--- src/rtl/mips_alu_pkg.sv ---
// Shared encodings for the MIPS ALU issue stage: ALU function codes,
// opcode/funct values and the decoded bundle layout.
package mips_alu_pkg;

   // ALU function codes; bits [5:4] select the unit
   localparam logic [5:0] FUN_ADD    = 6'b000000;
   localparam logic [5:0] FUN_SUB    = 6'b000001;
   localparam logic [5:0] FUN_AND    = 6'b011000;
   localparam logic [5:0] FUN_OR     = 6'b011110;
   localparam logic [5:0] FUN_XOR    = 6'b010110;
   localparam logic [5:0] FUN_NOR    = 6'b010001;
   localparam logic [5:0] FUN_PASS_A = 6'b011010;
   localparam logic [5:0] FUN_SLL    = 6'b100000;
   localparam logic [5:0] FUN_SRL    = 6'b100001;
   localparam logic [5:0] FUN_SRA    = 6'b100011;
   localparam logic [5:0] FUN_EQ     = 6'b110011;
   localparam logic [5:0] FUN_NEQ    = 6'b110001;
   localparam logic [5:0] FUN_LT     = 6'b110101;

   localparam logic [5:0] OP_RTYPE = 6'h00;
   localparam logic [5:0] OP_BEQ   = 6'h04;
   localparam logic [5:0] OP_BNE   = 6'h05;
   localparam logic [5:0] OP_ADDI  = 6'h08;
   localparam logic [5:0] OP_ADDIU = 6'h09;
   localparam logic [5:0] OP_SLTI  = 6'h0A;
   localparam logic [5:0] OP_SLTIU = 6'h0B;
   localparam logic [5:0] OP_ANDI  = 6'h0C;
   localparam logic [5:0] OP_ORI   = 6'h0D;
   localparam logic [5:0] OP_XORI  = 6'h0E;
   localparam logic [5:0] OP_LUI   = 6'h0F;
   localparam logic [5:0] OP_LW    = 6'h23;
   localparam logic [5:0] OP_SW    = 6'h2B;

   localparam logic [5:0] FN_SLL  = 6'h00;
   localparam logic [5:0] FN_SRL  = 6'h02;
   localparam logic [5:0] FN_SRA  = 6'h03;
   localparam logic [5:0] FN_ADD  = 6'h20;
   localparam logic [5:0] FN_ADDU = 6'h21;
   localparam logic [5:0] FN_SUB  = 6'h22;
   localparam logic [5:0] FN_SUBU = 6'h23;
   localparam logic [5:0] FN_AND  = 6'h24;
   localparam logic [5:0] FN_OR   = 6'h25;
   localparam logic [5:0] FN_XOR  = 6'h26;
   localparam logic [5:0] FN_NOR  = 6'h27;
   localparam logic [5:0] FN_SLT  = 6'h2A;
   localparam logic [5:0] FN_SLTU = 6'h2B;

   localparam int BUNDLE_W = 6 + 32 + 32 + 1 + 1;

   typedef struct packed {
      logic [5:0]  fun;
      logic [31:0] a;
      logic [31:0] b;
      logic        sign;
      logic        illegal;
   } alu_bundle_t;

   function automatic logic [31:0] sign_ext16(input logic [15:0] imm);
      return {{16{imm[15]}}, imm};
   endfunction

   function automatic logic [31:0] zero_ext16(input logic [15:0] imm);
      return {16'h0000, imm};
   endfunction

endpackage

--- src/rtl/alu_fun_decode.sv ---
// Combinational decode of a MIPS instruction word into the ALU function
// code, operands and sign/illegal flags.
module alu_fun_decode
   import mips_alu_pkg::*;
(
   input  logic [31:0] instr,
   input  logic [31:0] rs_data,
   input  logic [31:0] rt_data,
   output logic [5:0]  alu_fun,
   output logic [31:0] alu_a,
   output logic [31:0] alu_b,
   output logic        alu_sign,
   output logic        illegal
);

   logic [5:0]  opcode;
   logic [5:0]  funct;
   logic [4:0]  shamt;
   logic [15:0] imm;
   logic        unused_fields;

   assign opcode = instr[31:26];
   assign funct  = instr[5:0];
   assign shamt  = instr[10:6];
   assign imm    = instr[15:0];
   // Register indices are resolved upstream; only their data arrives here.
   assign unused_fields = ^instr[25:21];

   always_comb begin
      alu_fun  = FUN_ADD;
      alu_a    = 32'h0;
      alu_b    = 32'h0;
      alu_sign = 1'b0;
      illegal  = 1'b0;
      case (opcode)
         OP_RTYPE: begin
            alu_a = rs_data;
            alu_b = rt_data;
            case (funct)
               FN_ADD:  begin alu_fun = FUN_ADD; alu_sign = 1'b1; end
               FN_ADDU: alu_fun = FUN_ADD;
               FN_SUB:  begin alu_fun = FUN_SUB; alu_sign = 1'b1; end
               FN_SUBU: alu_fun = FUN_SUB;
               FN_AND:  alu_fun = FUN_AND;
               FN_OR:   alu_fun = FUN_OR;
               FN_XOR:  alu_fun = FUN_XOR;
               FN_NOR:  alu_fun = FUN_NOR;
               FN_SLT:  begin alu_fun = FUN_LT; alu_sign = 1'b1; end
               FN_SLTU: alu_fun = FUN_LT;
               FN_SLL:  begin alu_fun = FUN_SLL; alu_a = {27'b0, shamt}; end
               FN_SRL:  begin alu_fun = FUN_SRL; alu_a = {27'b0, shamt}; end
               FN_SRA:  begin alu_fun = FUN_SRA; alu_a = {27'b0, shamt}; end
               default: begin
                  illegal = 1'b1;
                  alu_a   = 32'h0;
                  alu_b   = 32'h0;
               end
            endcase
         end
         OP_ADDI: begin
            alu_a = rs_data; alu_b = sign_ext16(imm); alu_sign = 1'b1;
         end
         OP_ADDIU, OP_LW, OP_SW: begin
            alu_a = rs_data; alu_b = sign_ext16(imm);
         end
         OP_SLTI: begin
            alu_fun = FUN_LT; alu_a = rs_data; alu_b = sign_ext16(imm); alu_sign = 1'b1;
         end
         OP_SLTIU: begin
            alu_fun = FUN_LT; alu_a = rs_data; alu_b = sign_ext16(imm);
         end
         OP_ANDI: begin
            alu_fun = FUN_AND; alu_a = rs_data; alu_b = zero_ext16(imm);
         end
         OP_ORI: begin
            alu_fun = FUN_OR; alu_a = rs_data; alu_b = zero_ext16(imm);
         end
         OP_XORI: begin
            alu_fun = FUN_XOR; alu_a = rs_data; alu_b = zero_ext16(imm);
         end
         OP_LUI: begin
            alu_fun = FUN_PASS_A; alu_a = {imm, 16'h0000};
         end
         OP_BEQ: begin
            alu_fun = FUN_EQ; alu_a = rs_data; alu_b = rt_data; alu_sign = 1'b1;
         end
         OP_BNE: begin
            alu_fun = FUN_NEQ; alu_a = rs_data; alu_b = rt_data; alu_sign = 1'b1;
         end
         default: illegal = 1'b1;
      endcase
   end

endmodule

--- src/rtl/alu_issue_stage.sv ---
// Issue stage: decodes the instruction and holds the ALU bundle in a
// two-entry skid buffer (main drives outputs, skid absorbs one stall).
module alu_issue_stage
   import mips_alu_pkg::*;
(
   input  logic        clk,
   input  logic        reset,
   input  logic        flush,
   input  logic        in_valid,
   output logic        in_ready,
   input  logic [31:0] instr,
   input  logic [31:0] rs_data,
   input  logic [31:0] rt_data,
   output logic        out_valid,
   input  logic        out_ready,
   output logic [5:0]  alu_fun,
   output logic [31:0] alu_a,
   output logic [31:0] alu_b,
   output logic        alu_sign,
   output logic        illegal
);

   alu_bundle_t dec_bundle;
   alu_bundle_t main_reg, main_next;
   alu_bundle_t skid_reg, skid_next;
   logic        main_valid_reg, main_valid_next;
   logic        skid_valid_reg, skid_valid_next;
   logic        in_ready_reg, in_ready_next;
   logic        accept, pop, main_free;

   alu_fun_decode u_decode (
      .instr    (instr),
      .rs_data  (rs_data),
      .rt_data  (rt_data),
      .alu_fun  (dec_bundle.fun),
      .alu_a    (dec_bundle.a),
      .alu_b    (dec_bundle.b),
      .alu_sign (dec_bundle.sign),
      .illegal  (dec_bundle.illegal)
   );

   // An instruction offered during a flush is part of the squashed path.
   assign accept    = in_valid && in_ready_reg && !flush;
   assign pop       = main_valid_reg && out_ready;
   assign main_free = !main_valid_reg || pop;

   always_comb begin
      main_valid_next = main_valid_reg;
      skid_valid_next = skid_valid_reg;
      main_next       = main_reg;
      skid_next       = skid_reg;
      if (flush) begin
         main_valid_next = 1'b0;
         skid_valid_next = 1'b0;
      end else if (main_free) begin
         if (skid_valid_reg) begin
            main_next       = skid_reg;
            main_valid_next = 1'b1;
            skid_valid_next = accept;
            if (accept) skid_next = dec_bundle;
         end else begin
            main_valid_next = accept;
            if (accept) main_next = dec_bundle;
         end
      end else if (accept) begin
         skid_valid_next = 1'b1;
         skid_next       = dec_bundle;
      end
      in_ready_next = !skid_valid_next;
   end

   always_ff @(posedge clk) begin
      if (reset) begin
         main_reg       <= '0;
         skid_reg       <= '0;
         main_valid_reg <= 1'b0;
         skid_valid_reg <= 1'b0;
         in_ready_reg   <= 1'b1;
      end else begin
         main_reg       <= main_next;
         skid_reg       <= skid_next;
         main_valid_reg <= main_valid_next;
         skid_valid_reg <= skid_valid_next;
         in_ready_reg   <= in_ready_next;
      end
   end

   assign in_ready  = in_ready_reg;
   assign out_valid = main_valid_reg;
   assign alu_fun   = main_reg.fun;
   assign alu_a     = main_reg.a;
   assign alu_b     = main_reg.b;
   assign alu_sign  = main_reg.sign;
   assign illegal   = main_reg.illegal;

endmodule

--- config.mk ---
export PLATFORM = asap7
export DESIGN_NAME = alu_issue_stage
export DESIGN_NICKNAME = d
export VERILOG_FILES = /design/src/rtl/mips_alu_pkg.sv /design/src/rtl/alu_fun_decode.sv /design/src/rtl/alu_issue_stage.sv
export SDC_FILE = /design/constraint.sdc
export NUM_CORES = 1
export LEC_CHECK = 0
export ABC_CLOCK_PERIOD_IN_PS = 520
export BUFFER_PORTS_ARGS = -buffer_cell BUFx2_ASAP7_75t_R
export CAP_MARGIN = 20
export CORE_MARGIN = 1
export CORE_UTILIZATION = 40
export CORNER = WC
export CTS_CLUSTER_DIAMETER = 15
export DETAILED_ROUTE_END_ITERATION = 8
export PLACE_DENSITY = 0.59
export SKIP_LAST_GASP = 1
export SYNTH_ARGS = -nofsm -noshare
export SYNTH_HDL_FRONTEND = slang
export SYNTH_SLANG_ARGS = --single-unit
--- constraint.sdc ---
# times in ps, capacitances in fF
create_clock -name clk -period 520 [get_ports clk]
set_clock_uncertainty 20 [all_clocks]
set_input_delay 78 -clock clk [delete_from_list [all_inputs] [get_ports clk]]
set_output_delay 78 -clock clk [all_outputs]
set_load 2 [all_outputs]
==> summary.txt <==
Status
  • Status: complete, no violations

Route
  • Via density: 7.57
  • Routed WL: 3.09 mm
  • Pre-antenna DRT Iters: 4
  • DRC viols: 0
  • Initial DRC Count: 213
  • Number of vias after detailed routing: 9744
  • DRT antenna net count: 0
  • Drt wl/cell: 2.40 µm

Clocking
  • Worst-Skew Late Latency: 128 ps
  • Cts bufs inserted: 17
  • Post-CTS Setup Inserts: 0
  • CTS tree: built
  • Root Buffer: BUFx4
  • CTS clk-pin slew, worst paths: 26 ps
  • CTS HTree Levels: 4
  • Clk sinks: 147
  • CTS max path bufs: 2

Final layout
  • Largest register FFs: 72
  • Share of cells above drive strength 1: 0.530
  • Ant diodes: 0
  • Synthesis-to-layout area growth: 13.3%
  • Final #Nets: 1247

Yosys
  • Syn avg cell area: 0.117 µm²
  • Xor-xnor portion of the synthesized cell area: 0.00263
  • Mapped Cells: 1045
  • Yosys cell types: 34
  • Count leader, synth: OA21x2
  • Sequential-to-total area share from yosys stat: 0.352
  • Post-synthesis async set-or-reset flop share: 0
  • Adder-cell share of the synthesized area: 0
  • Simple-gate share of the synthesized area: 0.115
  • Cell Area, Synth: 122 µm²
  • Post-synthesis compound-gate area fraction: 0.373
  • Largest family of logic cells by synthesized area: compound AO/OA/AOI/OAI gates
  • Warnings, synthesis: 1
  • Largest area contributor in the netlist: DFFHQNx1
  • #FFs+latches synth: 147
  • Synth top area cells: DFFHQNx1 35%, OA21x2 17%, BUFx2 7.8%, OA211x2 7.0%, INVx1 5.5%
  • Total nets after synthesis: 1146
  • Most frequent cells after synthesis: 206 x OA21x2, 153 x INVx1, 147 x DFFHQNx1
  • Post-synth top area share: 0.352
  • Primary FF master, synth: DFFHQNx1

Placement
  • Gpl congestion: 0.531
  • DP Wirelength: 2.04 mm
  • Port Buffers: 164

Power and ir drop
  • Clock group share of total power: 0.408
  • Total Power: 0.649 mW
  • Share of power burned in registers: 0.432
  • Leak: 1930 nW
  • PD cells: 4690 mW/mm²
  • VDD IR-drop max: 1610 µV
  • Net switching power: 0.175 mW
  • Int Pwr: 0.472 mW
  • Switching share of power: 0.270
  • Comb pwr share: 0.160

GRT
  • First-pass GRT wire length: 4.70 mm
  • Vias in the first global route: 8835
  • Pin count of the biggest net entering global routing: 72
  • Global Route Usage Sum: 0.0976
  • Congestion Overflow GR: 0

Run
  • Number of max-cap violations: 0

STA
  • Fin. Hold Viols: 0
  • RSZ-0062 raised after global routing: no
  • Setup TNS Final: 0 ps
  • Pins Over Slew Limit: 0
  • Period utilization: 0.894
  • Fmax: 2150 MHz
  • Least-Margin Pin Slew: 220 ps
  • Final Setup Violations: 0
  • Max-slew headroom: 0.312
  • Final worst path period need: 465 ps

Setup path
  • Worst EP arrival: 550 ps
  • Crit path max-delay family: simple AND/OR/NAND/NOR gates
  • CP max-delay cell: DFFHQNx1
  • Crit Path Class: flop to flop
  • Crit path buf inv count: 2
  • Crit path max fanout: 20
  • Setup crit start kind: flop
  • Crit. End Element: flop
  • Largest stage delay on the critical path: 98 ps
  • Critical path cell sequence: OR2x2 > AND2x2 > NOR2x1 > BUFx2 > OA21x2 > OA21x2 > BUFx2
  • CP Data Required Time: 605 ps

Hold path
  • Hold Crit Class: input pin to flop

Die
  • Die area: 379 µm²
  • DIE WIDTH: 19.5 µm
  • # rows: 64
  • Starting Density: 0.406
  • Core Box Area: 300 µm²
  • IO Count: 175
  • Die Ht: 19.5 µm
-- power by group through the flow --
stage	Sequential [mW]	Clock, mW	Combinational, mW
3_3_place_gp	0.290	0	0.0993
4_1_cts	0.281	0.267	0.104
3_5_place_dp	0.290	0	0.0994
5_1_grt	0.281	0.276	0.109
2_1_floorplan	0.289	0	0.0771
6_report	0.280	0.265	0.104
-- metal layers --
metal	vias to the layer above	GRT usage	wire, µm
M4	95	0.0340	313
M3	590	0.181	1380
M1	3768	-	-
M2	5289	0.235	1290
M6	0	0	0
M7	-	0	0
M5	2	0.0275	108
-- cell families after synthesis --
group	Yosys count
buf+inv	317
compound gates	425
flops	147
simple gates	154
xor+xnor	2
-- placed cells by master (no fill, tap or decap), drive strengths merged, types with 8 or more instances in the layout --
| cell | count |
|---|---|
| BUF | 262 |
| OA21 | 206 |
| INV | 165 |
| DFFHQN | 147 |
| AO21 | 75 |
| OA211 | 73 |
| OR3 | 60 |
| AND2 | 41 |
| AO32 | 34 |
| AO221 | 24 |
| AND3 | 14 |
| NAND2 | 8 |
| AND4 | 8 |
| NOR2 | 8 |
-- layout make-up --
| cell class | count | area, µm² |
|---|---|---|
| inverters | 157 | 6.97 |
| fillers | 1559 | 162 |
| clock inverters | 12 | 2.17 |
| flip-flops and latches | 147 | 42.9 |
| multi-input cells | 581 | 59.8 |
| repair buffers | 242 | 18.5 |
| clock buffers | 20 | 4.13 |
| well taps | 128 | 3.73 |
-- worst paths after layout --
path | from | end | slack [ps] | cells past startpoint
worst max-delay path | out_valid$_SDFFE_PP0P_ | skid_reg[63]$_SDFFE_PP0P_ | 55 | 7
worst min-delay path | instr[6] | skid_reg[56]$_SDFFE_PP0P_ | 8 | 3
worst max register to register | out_valid$_SDFFE_PP0P_ | skid_reg[63]$_SDFFE_PP0P_ | 55 | 7
worst min register to register | skid_reg[1]$_SDFFE_PP0P_ | skid_reg[1]$_SDFFE_PP0P_ | 65 | 1
-- per-stage QoR --
| stage | setup WS (ps) | hold WS (ps) | util | std cells | cell area [µm²] |
|---|---|---|---|---|---|
| global placement | 34.2 | 63.5 | 0.428 | 1211 | 129 |
| global route | 37.1 | 3.20 | 0.460 | 1287 | 138 |
| floorplan | 78.8 | 61.2 | - | 1045 | 122 |
| CTS | 58.3 | 0.265 | 0.459 | 1284 | 138 |
| detailed placement | 33.4 | 65.3 | 0.428 | 1211 | 129 |
| finish | 55.2 | 7.82 | 0.460 | 1287 | 138 |
-- worst reg2reg max path: cells and delay by family (launching register included) --
family | cells | stage delay (ps)
DFF | 1 | 98
buffers and inverters | 2 | 112
AOI/OAI and AO/OA | 2 | 91
and+or+nand+nor | 3 | 122
-- timing repair --
item,4_1_cts,5_1_grt
hold endpoints to repair,29,3
gates resized for setup,0,0
setup endpoints to repair,0,0
hold buffers,41,3
Note: power is estimated with default switching activity, not from simulation.
